`config.mk`:
```
export PLATFORM = ihp-sg13g2
export DESIGN_NAME = ray_inv_dir_setup
export DESIGN_NICKNAME = d
export VERILOG_FILES = /design/src/rtl/ray_inv_dir_setup.sv
export SDC_FILE = /design/constraint.sdc
export NUM_CORES = 1
export LEC_CHECK = 0
export BUFFER_PORTS_ARGS = -buffer_cell sg13g2_buf_4
export CAP_MARGIN = 25
export CORE_MARGIN = 20
export CORE_UTILIZATION = 34
export DETAILED_ROUTE_END_ITERATION = 8
export PLACE_DENSITY = 0.49
export SLEW_MARGIN = 15
export SYNTH_ARGS = -nofsm -noshare
export SYNTH_HDL_FRONTEND = slang
export SYNTH_SLANG_ARGS = --single-unit
```
`constraint.sdc`:
```
create_clock -name clk -period 3.2 [get_ports clk]
set_input_delay 0.32 -clock clk [delete_from_list [all_inputs] [get_ports clk]]
set_output_delay 0.32 -clock clk [all_outputs]
set_load 0.05 [all_outputs]
```
`src/rtl/ray_inv_dir_setup.sv`:
```
// Per-ray setup: origin pass-through plus signed Q18.18 reciprocal of each direction
// axis, computed by three lock-stepped bit-serial restoring dividers under one FSM.
module ray_inv_dir_setup #(
   parameter int DIR_W    = 28,
   parameter int DIR_FRAC = 14,
   parameter int OUT_W    = 36,
   parameter int OUT_FRAC = 18
) (
   input  logic                 clk,
   input  logic                 rst_n,
   input  logic                 in_valid,
   output logic                 in_ready,
   input  logic [3*DIR_W-1:0]   ray_orig_in,
   input  logic [3*DIR_W-1:0]   ray_dir_in,
   output logic                 out_valid,
   input  logic                 out_ready,
   output logic [3*DIR_W-1:0]   ray_orig_out,
   output logic [3*OUT_W-1:0]   inv_ray_dir,
   output logic [2:0]           div_by_zero
);

   localparam int CNT_W = $clog2(OUT_W);
   localparam logic [CNT_W-1:0] CNT_INIT = CNT_W'(OUT_W - 1);
   // The dividend N = 2^(DIR_FRAC+OUT_FRAC) has a single 1 bit; it enters on this step.
   localparam logic [CNT_W-1:0] ONE_POS  = CNT_W'(DIR_FRAC + OUT_FRAC);
   localparam logic [OUT_W-1:0] Q_MAX    = {1'b0, {(OUT_W-1){1'b1}}};

   typedef enum logic [1:0] {IDLE, DIVIDE, DONE} state_t;

   state_t             r_state, w_state_next;
   logic [CNT_W-1:0]   r_cnt;
   logic [2:0]         r_sign, r_zero, r_dbz;
   logic [DIR_W-1:0]   r_mag [3];
   logic [DIR_W-1:0]   r_rem [3];
   logic [OUT_W-1:0]   r_quo [3];
   logic [3*DIR_W-1:0] r_orig;
   logic [3*OUT_W-1:0] r_inv;

   logic [DIR_W-1:0]   w_dir      [3];
   logic [DIR_W-1:0]   w_dir_mag  [3];
   logic [DIR_W:0]     w_trial    [3];
   logic [DIR_W-1:0]   w_rem_next [3];
   logic [OUT_W-1:0]   w_quo_next [3];
   logic [OUT_W-1:0]   w_sat      [3];
   logic [OUT_W-1:0]   w_inv      [3];
   logic               w_accept, w_last;

   assign in_ready     = (r_state == IDLE);
   assign out_valid    = (r_state == DONE);
   assign w_accept     = in_valid && in_ready;
   assign w_last       = (r_state == DIVIDE) && (r_cnt == '0);
   assign ray_orig_out = r_orig;
   assign inv_ray_dir  = r_inv;
   assign div_by_zero  = r_dbz;

   always_ff @(posedge clk or negedge rst_n) begin
      if (!rst_n) r_state <= IDLE;
      else        r_state <= w_state_next;
   end

   // NOTE: every combinational output gets a default first, so no path can infer a latch.
   always_comb begin
      w_state_next = r_state;
      case (r_state)
         IDLE:    if (in_valid)     w_state_next = DIVIDE;
         DIVIDE:  if (r_cnt == '0)  w_state_next = DONE;
         DONE:    if (out_ready)    w_state_next = IDLE;
         default:                   w_state_next = IDLE;
      endcase
   end

   always_comb begin
      for (int a = 0; a < 3; a++) begin
         w_dir[a]     = ray_dir_in[a*DIR_W +: DIR_W];
         // Unsigned magnitude keeps -2^(DIR_W-1) exact.
         w_dir_mag[a] = w_dir[a][DIR_W-1] ? -w_dir[a] : w_dir[a];
         w_trial[a]   = {r_rem[a], (r_cnt == ONE_POS)};
         if (w_trial[a] >= {1'b0, r_mag[a]}) begin
            w_rem_next[a] = DIR_W'(w_trial[a] - {1'b0, r_mag[a]});
            w_quo_next[a] = {r_quo[a][OUT_W-2:0], 1'b1};
         end else begin
            w_rem_next[a] = w_trial[a][DIR_W-1:0];
            w_quo_next[a] = {r_quo[a][OUT_W-2:0], 1'b0};
         end
         w_sat[a] = w_quo_next[a][OUT_W-1] ? Q_MAX : w_quo_next[a];
         w_inv[a] = r_zero[a] ? '0 : (r_sign[a] ? -w_sat[a] : w_sat[a]);
      end
   end

   // NOTE: sequential state uses non-blocking assignments so all registers update together.
   always_ff @(posedge clk or negedge rst_n) begin
      if (!rst_n) begin
         r_cnt  <= '0;
         r_sign <= '0;
         r_zero <= '0;
         r_dbz  <= '0;
         r_orig <= '0;
         r_inv  <= '0;
         for (int a = 0; a < 3; a++) begin
            r_mag[a] <= '0;
            r_rem[a] <= '0;
            r_quo[a] <= '0;
         end
      end else if (w_accept) begin
         r_orig <= ray_orig_in;
         r_cnt  <= CNT_INIT;
         for (int a = 0; a < 3; a++) begin
            r_sign[a] <= w_dir[a][DIR_W-1];
            r_zero[a] <= (w_dir[a] == '0);
            r_mag[a]  <= w_dir_mag[a];
            r_rem[a]  <= '0;
            r_quo[a]  <= '0;
         end
      end else if (r_state == DIVIDE) begin
         r_cnt <= r_cnt - CNT_W'(1);
         for (int a = 0; a < 3; a++) begin
            r_rem[a] <= w_rem_next[a];
            r_quo[a] <= w_quo_next[a];
         end
         if (w_last) begin
            r_dbz <= r_zero;
            for (int a = 0; a < 3; a++) r_inv[a*OUT_W +: OUT_W] <= w_inv[a];
         end
      end
   end

endmodule

```
==> run_results.csv, run 1 <==
group,metric,value,unit
clocking,cts_tree,"built",
place,gp_congestion,0.497,
routing,detailedRoute.firstPassIterationCount,5,
synth,syn_inst,3425,
global_routing,grt_first_pass_wirelength,176,mm
die,placeableCoreArea,151000,um2
place,post-place-ws,0.153,ns
critical_path,rr_endpoint,"inv_ray_dir[12]",
routing,routed-via-count,23400,
sta,max_freq,0.340,GHz
layout,area_growth,15.9,%
synth,synth_top_area_share,45.4,%
clocking,htree_num_levels,4,
layout,num-nets-final,3966,
clocking,clk_path_buf_depth,3,
clocking,cts.root.buffer_cell,"sg13g2_buf_16",
synth,yosys-top-cells-area,"sg13g2_dfrbpq_1, sg13g2_o21ai_1, sg13g2_nand2_1, sg13g2_xnor2_1, sg13g2_buf_1",
power_and_ir_drop,power.density_cell_area,547,nW/um2
die,floorplan.initialDensity,34.5,%
global_routing,gr-total-overflow,0,
sta,period_minus_slack,2.94,ns
critical_path,crit_slowest_cell,"sg13g2_or4_1",
place,place.detailed.instances,3710,
critical_path,timing.critical_path.to_type,"flip-flop",
sta,number_of_max_fanout_violations_in_the_final_report,1,
global_routing,pin_count_of_the_biggest_net_entering_global_routing,17,
sta,setup_total_negative_slack,0,ns
sta,hold_ws,0.168,ns
sta,fin_crit_sh,91.9,%
sta,worst-slew-pin-transition,0.422,ns
worst_hold_path,hold_path.class,"primary input to flip-flop",
routing,drc,0,
critical_path,worstRegToRegCells,18,
synth,postSynth.topFlopCell,"sg13g2_dfrbpq_1",
critical_path,cp_max_fo,8,
layout,num_antenna_cells,0,
global_routing,grt.total_usage,8.03,%
critical_path,cpPeakStageDelay,0.27,ns
routing,postRouteWirelength,118,mm
critical_path,critPathMostFrequentCell,"sg13g2_a221oi_1",
synth,largest_area_contributor_in_the_netlist,"sg13g2_dfrbpq_1",
synth,seq_area_frac_synth,45.4,%
routing,drt.antenna.violating_nets,0,
layout,layout-drive-gt1-share,13.4,%
die,nWellTaps,0,
synth,synthesis.nets,3597,
power_and_ir_drop,vdd_ir_drop_max,0.0166,V
synth,synth.ff_latch_count,482,
die,die_x,431,um
synth,yosys.cell_types.count,36,
critical_path,timing.setup.critical_path_class,"flip-flop to flip-flop",
clocking,ctsHoldBuffers,0,
die,placementRows,102,
sta,final-setup-viol-count,0,
global_routing,vias_in_the_first_global_route,24600,
synth,synth.yosys.warnings,1,
global_routing,grt_antenna_before_repair,0,
place,io_buffer_count,368,
worst_hold_path,hold_path_depth,2,
synth,syn-cell-area,52000,um2
synth,syn_area_per_cell,15.2,um2
worst_hold_path,worstHoldStart,"ray_orig_in[41]",
critical_path,start_kind,"flip-flop",
layout,number_of_cells_in_the_finished_layout_apart_from_fillers,3796,
die,die_area,186000,um2
critical_path,r2r-start,"r_rem[58]",
sta,timing_max_transition_violations_final,0,
clocking,numCtsBuffers,78,
critical_path,crit_path_cell_trace,"nand2b_1 > a221oi_1 > nor2_1 > a221oi_1 > buf_2 > a22oi_1 > or4_1 > or2_1 > a221oi_1 > buf_1 > a21oi_2 > nor3_2 > nor2_2 > buf_2 > buf_1 > nor2_1 > mux2_1 > o21ai_1",
die,num_io_pins,369,
worst_hold_path,hold_end,"ray_orig_out[41]",
critical_path,critPathArrivalTime,3.15,ns
place,place_hpwl,93.7,mm
clocking,clock_sink_count,482,
power_and_ir_drop,leakage,6010,nW
routing,drt_iter0_drc,877,
critical_path,worstPathRequired,3.41,ns
outcome,outcome,"complete, but fails checks",
clocking,path_clk_slew,0.02,ns
outcome,violations_in_the_final_reports,"max-fanout violations",
place,post_dp_cell_area,56500,um2
die,dieHeight,431,um
sta,finClkSkew,0.0299,ns
critical_path,rrSetupSlack,0.26,ns
clocking,worst_skew_pair.late_latency,0.35,ns
layout,finish.instance_area,60300,um2
routing,drt-vias-per-instance,6.16,
routing,post_drt_wl_per_cell,31.0,um
sta,slew_headroom,83.2,%
sta,timing.final.ws_setup,0.260,ns
run,maxCapViolCount,0,
sta,timing_hold_violations_final,0,
==> synthesized netlist by cell type (26+ instances only) <==
cell	instances
sg13g2_o21ai_1	485
sg13g2_dfrbpq_1	482
sg13g2_nand2_1	374
sg13g2_buf_1	361
sg13g2_nor2_1	247
sg13g2_xnor2_1	185
sg13g2_inv_1	156
sg13g2_mux2_1	125
sg13g2_nor3_1	108
sg13g2_nand3_1	106
sg13g2_xor2_1	101
sg13g2_nand2b_1	95
sg13g2_a21oi_1	89
sg13g2_nor2b_1	89
sg13g2_a21o_1	80
sg13g2_or2_1	39
sg13g2_nor4_1	37
sg13g2_a221oi_1	34
sg13g2_and2_1	32
sg13g2_buf_2	30
sg13g2_a22oi_1	26
==> final cells by class <==
type                       count  area, um2
fill                        9457      90400
multi-input combinational   2368      24200
sequential                   482      23600
timing repair buffer         707       7870
clock buffer                  82       3720
inverter                     157        856
==> layout by cell type (no fill, tap or decap), drive strengths merged, types with 24 or more instances in the layout <==
cell and n:
a21o 80, a21oi 94, a221oi 34, a22oi 26, and2 32, buf 789, dfrbpq 482, inv 157
mux2 125, nand2 374, nand2b 98, nand3 106, nand4 24, nor2 250, nor2b 91, nor3 119
nor4 49, o21ai 485, or2 39, xnor2 185, xor2 101
==> metal layers <==
layer / global-route usage (%) / part of all wire (%) / routed length, um
Metal5: 0 / 0 / 0
Metal4: 0 / 0.81 / 947
Metal3: 13.5 / 46 / 53600
Metal2: 19.1 / 54 / 63000
==> state kept, by name, indices dropped and copies added (netlist names) <==
| name | count |
|---|---|
| r_mag | 84 |
| r_zero | 3 |
| r_cnt | 6 |
| div_by_zero | 3 |
| ray_orig_out | 84 |
| r_rem | 84 |
| r_state | 2 |
| inv_ray_dir | 108 |
| r_sign | 3 |
| r_quo | 105 |
==> critical path, delay by kind of cell (launching register included) <==
kind | cells | cell delay (ns)
AND/OR/NAND/NOR | 7 | 0.97
AO/OA/AOI/OAI | 6 | 0.86
buffers and inverters | 4 | 0.57
flip-flops | 1 | 0.22
multiplexers | 1 | 0.18
==> report_power, final <==
part	internal (W)	total, W	switching, W
combinational	0.00578	0.0135	0.00774
sequential	0.0121	0.0138	0.00169
clock	0.00372	0.00565	0.00193
total	0.0216	0.0330	0.0114
==> worst max path at each step <==
stage                     slack (ns)  cells after the start        from              end
after global placement          0.22                     18    r_cnt[0]        r_rem[56]
after floorplan                 0.77                     20  r_quo[106]  inv_ray_dir[32]
after detailed placement        0.15                     18    r_cnt[0]        r_rem[56]
final                           0.26                     18   r_rem[58]  inv_ray_dir[12]
after global routing           -0.02                     19   r_rem[58]        r_rem[68]
after CTS                       0.13                     18    r_cnt[0]        r_rem[56]
==> cells by family (layout without fill, tap and decap cells) <==
family / count (synthesis) / count (layout) / synth area share, %
xor gates and xnor gates: 286 / 286 / 7.98
muxes: 125 / 125 / 4.36
AOI/OAI and AO/OA: 719 / 719 / 13.6
and+or+nand+nor: 1238 / 1238 / 20.6
DFF: 482 / 482 / 45.4
buffers and inverters: 575 / 946 / 8.05
==> metrics by stage <==
step | power, W | util [%]
finish | 0.0330 | 40.0
global route | 0.0350 | 40.0
CTS | 0.0332 | 40.0
detailed placement | 0.0275 | 37.5
global placement | 0.0274 | 37.5
floorplan | 0.0239 | -
==> what timing repair did <==
item	4_1_cts	5_1_grt
gates resized for setup	0	1
endpoints found under the hold margin	0	0
setup endpoints to repair	0	23
setup buffers	0	4
Note: power is estimated with default switching activity, not from simulation.
==> run 2: changes to the inputs <==
- CORE_MARGIN: 20 -> 30
- clock period: 3.2 -> 3.3 ns (I/O delays scaled with it)
==> run 2 against run 1 <==
The flow still finishes with violations (max-fanout violations). Core utilization rose by 0.36 points. Clock power fell by 2%. Via count rose by 1.2%. Total power fell by 2.8%. Count of clock-buffer cells in the layout did not move. Combinational power barely moved.
==> run_results.csv, run 2 (synthesized netlist as in run 1, its figures left out) <==
group,metric,value,unit
global_routing,vias_in_the_first_global_route,24700,
worst_hold_path,hold_path.class,"primary input to flip-flop",
sta,timing_hold_violations_final,0,
routing,dr.max_layer_used,"Metal5",
power_and_ir_drop,power.density_cell_area,522,nW/um2
die,floorplan.initialDensity,34.2,%
layout,fillers,9430,
clocking,cts.root.buffer_cell,"sg13g2_buf_16",
global_routing,grt_antenna_before_repair,0,
global_routing,grt.total_usage,7.49,%
routing,wl_metal3,53.8,mm
power_and_ir_drop,total_switching_power,0.0111,W
routing,detailedRoute.firstPassIterationCount,4,
routing,routed-via-count,23600,
die,die_area,204000,um2
global_routing,gr-total-overflow,0,
clocking,path_clk_slew,0.03,ns
power_and_ir_drop,netSwitchingFraction,34.6,%
sta,rsz0062_at_grt,"yes",
outcome,outcome,"complete, but fails checks",
place,gp_congestion,0.513,
die,placementRows,103,
power_and_ir_drop,vdd_ir_drop_max,0.00898,V
routing,postRouteWirelength,121,mm
place,post_dp_cell_area,56400,um2
layout,layout-drive-gt1-share,12.9,%
run,maxCapViolCount,0,
routing,drt_iter0_drc,879,
clocking,clk_path_buf_depth,3,
sta,slew_headroom,76.0,%
sta,timing.final.ws_setup,0.322,ns
critical_path,timing.critical_path.to_type,"flip-flop",
sta,final-setup-viol-count,0,
clocking,worst_skew_pair.late_latency,0.35,ns
place,io_buffer_count,368,
place,place_hpwl,96.1,mm
clocking,numCtsBuffers,78,
power_and_ir_drop,leakage,6070,nW
routing,metal2_length,65.8,mm
layout,number_of_flip_flops_under_the_largest_register_name,108,
critical_path,start_kind,"flip-flop",
layout,area_growth,18.1,%
critical_path,cp_max_fo,8,
die,placeableCoreArea,152000,um2
die,nWellTaps,0,
sta,finClkSkew,0.0336,ns
layout,final_common_cell,"sg13g2_o21ai_1",
global_routing,pin_count_of_the_biggest_net_entering_global_routing,17,
routing,post_drt_wl_per_cell,31.3,um
critical_path,critPathArrivalTime,3.19,ns
place,post-place-ws,0.182,ns
routing,metal4RoutedLength,1.43,mm
layout,finish.instance_area,61400,um2
sta,worst-slew-pin-transition,0.601,ns
die,dieHeight,451,um
clocking,clock_sink_count,482,
layout,num_antenna_cells,0,
layout,num-nets-final,4032,
die,die_x,451,um
die,num_io_pins,369,
outcome,violations_in_the_final_reports,"max-fanout violations",
layout,mostFrequentLayoutCells,"sg13g2_o21ai_1, sg13g2_dfrbpq_1, sg13g2_nand2_1",
clocking,cts_tree,"built",
global_routing,grt_first_pass_wirelength,178,mm
critical_path,timing.setup.critical_path_class,"flip-flop to flip-flop",
routing,drt-vias-per-instance,6.12,
sta,fin_crit_sh,90.2,%
power_and_ir_drop,p_seq_share,41.7,%
power_and_ir_drop,comb_power_share,41.1,%
power_and_ir_drop,power.clock.fraction,17.2,%
critical_path,worstPathRequired,3.51,ns
sta,timing_max_transition_violations_final,0,
sta,period_minus_slack,2.98,ns
clocking,htree_num_levels,4,
sta,max_freq,0.336,GHz
sta,number_of_max_fanout_violations_in_the_final_report,1,
routing,drt.antenna.violating_nets,0,
layout,layout.core_utilization,40.4,%
routing,drc,0,
power_and_ir_drop,p_int,0.0209,W
run 2: layout make-up:
| class | count | area [um2] | share of cell area, % |
|---|---|---|---|
| multi-input combinational | 2368 | 24200 | 39.4 |
| sequential | 482 | 23600 | 38.4 |
| timing repair buffer | 773 | 9010 | 14.7 |
| clock buffer | 82 | 3720 | 6.06 |
| inverter | 157 | 856 | 1.39 |
run 2: worst max-delay path: stages (launching register included):
cell,delay (ns)
sg13g2_dfrbpq_1,0.21
sg13g2_nor2b_2,0.12
sg13g2_a221oi_1,0.15
sg13g2_o21ai_1,0.13
sg13g2_a221oi_1,0.22
sg13g2_nor4_1,0.10
sg13g2_or4_1,0.29
sg13g2_or2_1,0.14
sg13g2_a221oi_1,0.28
sg13g2_a21oi_2,0.18
sg13g2_nor3_2,0.15
sg13g2_nor2_2,0.15
sg13g2_buf_1,0.18
sg13g2_buf_1,0.17
sg13g2_nor2_1,0.10
sg13g2_mux2_1,0.18
sg13g2_o21ai_1,0.08
run 2: worst paths after layout:
path	from	end	slack, ns	depth (start not counted)
max in group asynchronous	rst_n	inv_ray_dir[24]	2.11	5
min reg2reg	inv_ray_dir[51]	inv_ray_dir[51]	0.28	2
max	r_rem[62]	inv_ray_dir[12]	0.32	16
min in group asynchronous	rst_n	r_rem[39]	0.23	1
min	ray_orig_in[38]	ray_orig_out[38]	0.18	2
max reg2reg	r_rem[62]	inv_ray_dir[12]	0.32	16
run 2: layer usage:
layer | track usage (%) | vias up
Metal5 | 0 | -
Metal2 | 18.1 | 10900
Metal4 | 0.00816 | 3
Metal3 | 12.4 | 196
Metal1 | - | 12600
run 2: power by group through the flow:
| stage | registers [W] | logic [W] | clock network, W |
|---|---|---|---|
| final | 0.0134 | 0.0132 | 0.00552 |
| after global routing | 0.0137 | 0.0146 | 0.00583 |
| after CTS | 0.0134 | 0.0132 | 0.00560 |
| after detailed placement | 0.0134 | 0.0132 | 0 |
| after global placement | 0.0134 | 0.0131 | 0 |
| after floorplan | 0.0139 | 0.00920 | 0 |
run 2: through the flow:
stage / power [W] / setup TNS [ns] / hold slack (ns) / std cells
after global placement: 0.0266 / 0 / 0.275 / 3697
after detailed placement: 0.0266 / 0 / 0.278 / 3697
after global routing: 0.0340 / -0.00957 / 0.000331 / 3862
final: 0.0320 / 0 / 0.184 / 3862
after floorplan: 0.0231 / 0 / 0.262 / 3425
after CTS: 0.0322 / 0 / 0.0762 / 3779
run 2: repair_timing:
| item | 4_1_cts | 5_1_grt |
|---|---|---|
| setup endpoints to repair | 0 | 30 |
| resized for setup | 0 | 1 |
| setup buffers | 0 | 6 |
| hold buffers | 0 | 77 |
| endpoints found under the hold margin | 0 | 77 |
==> run 3: changes to the inputs <==
- CORE_UTILIZATION: 34 -> 38
- PLACE_DENSITY: 0.49 -> 0.54
==> run 3 against run 2 <==
The run still ends with max-fanout violations unresolved. Cell count shrank 2.1%. Clock power is 1% lower. Global-route usage rose by 0.50 points. Sequential power about the same. Count of clock-buffer cells in the layout unchanged. Wire length down 4.2%. Critical path depth decreased by 1. Critical endpoint is now inv_ray_dir[61].
==> run_results.csv, run 3 (synthesized netlist as in run 1, its figures left out) <==
group,metric,value,unit
clocking,numCtsBuffers,78,
layout,mostFrequentLayoutCells,"sg13g2_o21ai_1, sg13g2_dfrbpq_1, sg13g2_nand2_1",
routing,drc,0,
clocking,path_clk_slew,0.03,ns
layout,number_of_cells_in_the_finished_layout_apart_from_fillers,3782,
place,io_buffer_count,368,
global_routing,vias_in_the_first_global_route,24400,
die,floorplan.initialDensity,38.4,%
global_routing,gr-total-overflow,0,
die,num_io_pins,369,
sta,finClkSkew,0.0263,ns
sta,slew_headroom,84.0,%
die,die_x,430,um
routing,postRouteWirelength,116,mm
critical_path,cpPeakStageDelay,0.37,ns
sta,final-setup-viol-count,0,
power_and_ir_drop,power.density_cell_area,529,nW/um2
clocking,clk_path_buf_depth,3,
critical_path,worstPathRequired,3.50,ns
layout,final_common_cell,"sg13g2_o21ai_1",
layout,number_of_flip_flops_under_the_largest_register_name,108,
sta,fin_crit_sh,91.9,%
sta,rsz0062_at_grt,"no",
sta,timing_max_transition_violations_final,0,
critical_path,critPathArrivalTime,3.23,ns
power_and_ir_drop,leakage,5080,nW
critical_path,timing.critical_path.to_type,"flip-flop",
outcome,outcome,"complete, but fails checks",
place,gp_congestion,0.520,
die,dieHeight,430,um
power_and_ir_drop,vdd_ir_drop_max,0.0116,V
layout,fillers,8183,
critical_path,cp_max_fo,7,
global_routing,pin_count_of_the_biggest_net_entering_global_routing,17,
layout,layout-drive-gt1-share,13.3,%
routing,routed-via-count,23400,
sta,max_freq,0.330,GHz
place,place.detailed.instances,3700,
global_routing,grt_first_pass_wirelength,173,mm
routing,detailedRoute.firstPassIterationCount,4,
place,place_hpwl,92.9,mm
outcome,violations_in_the_final_reports,"max-fanout violations",
critical_path,crit_slowest_cell,"sg13g2_a221oi_1",
worst_hold_path,hold_path.class,"primary input to flip-flop",
layout,area_growth,15.7,%
place,post_dp_cell_area,56400,um2
routing,drt-vias-per-instance,6.18,
layout,num_antenna_cells,0,
critical_path,timing.setup.critical_path_class,"flip-flop to flip-flop",
die,placementRows,97,
routing,drt.antenna.violating_nets,0,
clocking,ctsHoldBuffers,0,
clocking,htree_num_levels,4,
critical_path,critPathMostFrequentCell,"sg13g2_o21ai_1",
routing,drt_iter0_drc,792,
die,nWellTaps,0,
critical_path,start_kind,"flip-flop",
sta,setup_total_negative_slack,0,ns
clocking,worst_skew_pair.late_latency,0.35,ns
global_routing,grt.total_usage,7.99,%
die,die_area,185000,um2
layout,num-nets-final,3952,
run,maxCapViolCount,0,
clocking,cts_tree,"built",
sta,worst-slew-pin-transition,0.401,ns
layout,finish.instance_area,60200,um2
sta,period_minus_slack,3.03,ns
global_routing,grt_antenna_before_repair,0,
clocking,cts.root.buffer_cell,"sg13g2_buf_16",
clocking,clock_sink_count,482,
die,placeableCoreArea,136000,um2
sta,timing_hold_violations_final,0,
sta,number_of_max_fanout_violations_in_the_final_report,1,
critical_path,crit_path_cell_trace,"or4_1 > o21ai_1 > a22oi_1 > nand3_1 > a21oi_2 > o21ai_1 > a221oi_1 > a21oi_2 > a21o_1 > a21oi_1 > buf_1 > nand4_1 > nor3_1 > mux2_1 > o21ai_1",
routing,post_drt_wl_per_cell,30.7,um
==> run 3: worst max-delay path, delay by kind of cell (launching register included) <==
kind	cells	cell delay, ns
AO/OA/AOI/OAI	9	1.44
AND/OR/NAND/NOR	4	0.82
flip-flops	1	0.24
buffers and inverters	1	0.21
multiplexers	1	0.20
==> run 3: power breakdown <==
part	switching, W	internal, W
registers	0.00161	0.0117
clock network	0.00185	0.00361
logic	0.00746	0.00556
total	0.0109	0.0209
==> run 3: worst paths after layout <==
path	startpoint	endpoint	slack, ns	depth (start not counted)
worst max-delay path	r_cnt[0]	inv_ray_dir[61]	0.27	15
worst min-delay path	ray_orig_in[26]	ray_orig_out[26]	0.19	2
worst max register to register	r_cnt[0]	inv_ray_dir[61]	0.27	15
worst min register to register	inv_ray_dir[98]	inv_ray_dir[98]	0.28	2
max in group asynchronous	rst_n	ray_orig_out[7]	2.05	6
min in group asynchronous	rst_n	r_mag[39]	0.36	2
==> run 3: stage by stage <==
step | hold WS [ns] | utilization, % | total power (W) | worst slack [ns]
2_1_floorplan | 0.262 | - | 0.0231 | 0.868
3_3_place_gp | 0.273 | 41.6 | 0.0265 | 0.330
3_5_place_dp | 0.279 | 41.6 | 0.0265 | 0.250
4_1_cts | 0.0909 | 44.4 | 0.0321 | 0.236
5_1_grt | 0.0708 | 44.4 | 0.0338 | 0.0168
6_report | 0.188 | 44.4 | 0.0318 | 0.266
==> run 3: layout make-up <==
type	instances	area [um2]	area share [%]
clock buffers	82	3720	6.18
inverters	157	856	1.42
multi-input cells	2368	24200	40.3
flip-flops and latches	482	23600	39.2
repair buffers	693	7750	12.9
==> run 3: per-layer routing <==
metal,track usage [%],wire length (um)
Metal2,19.0,61700
Metal3,13.4,52700
Metal4,0.0474,1460
Metal5,0,0
==> run 3: repair_timing <==
| item | CTS | global route |
|---|---|---|
| resized for setup | 0 | 1 |
| setup buffers | 0 | 0 |
| endpoints found under the hold margin | 0 | 0 |
| setup endpoints to repair | 0 | 2 |
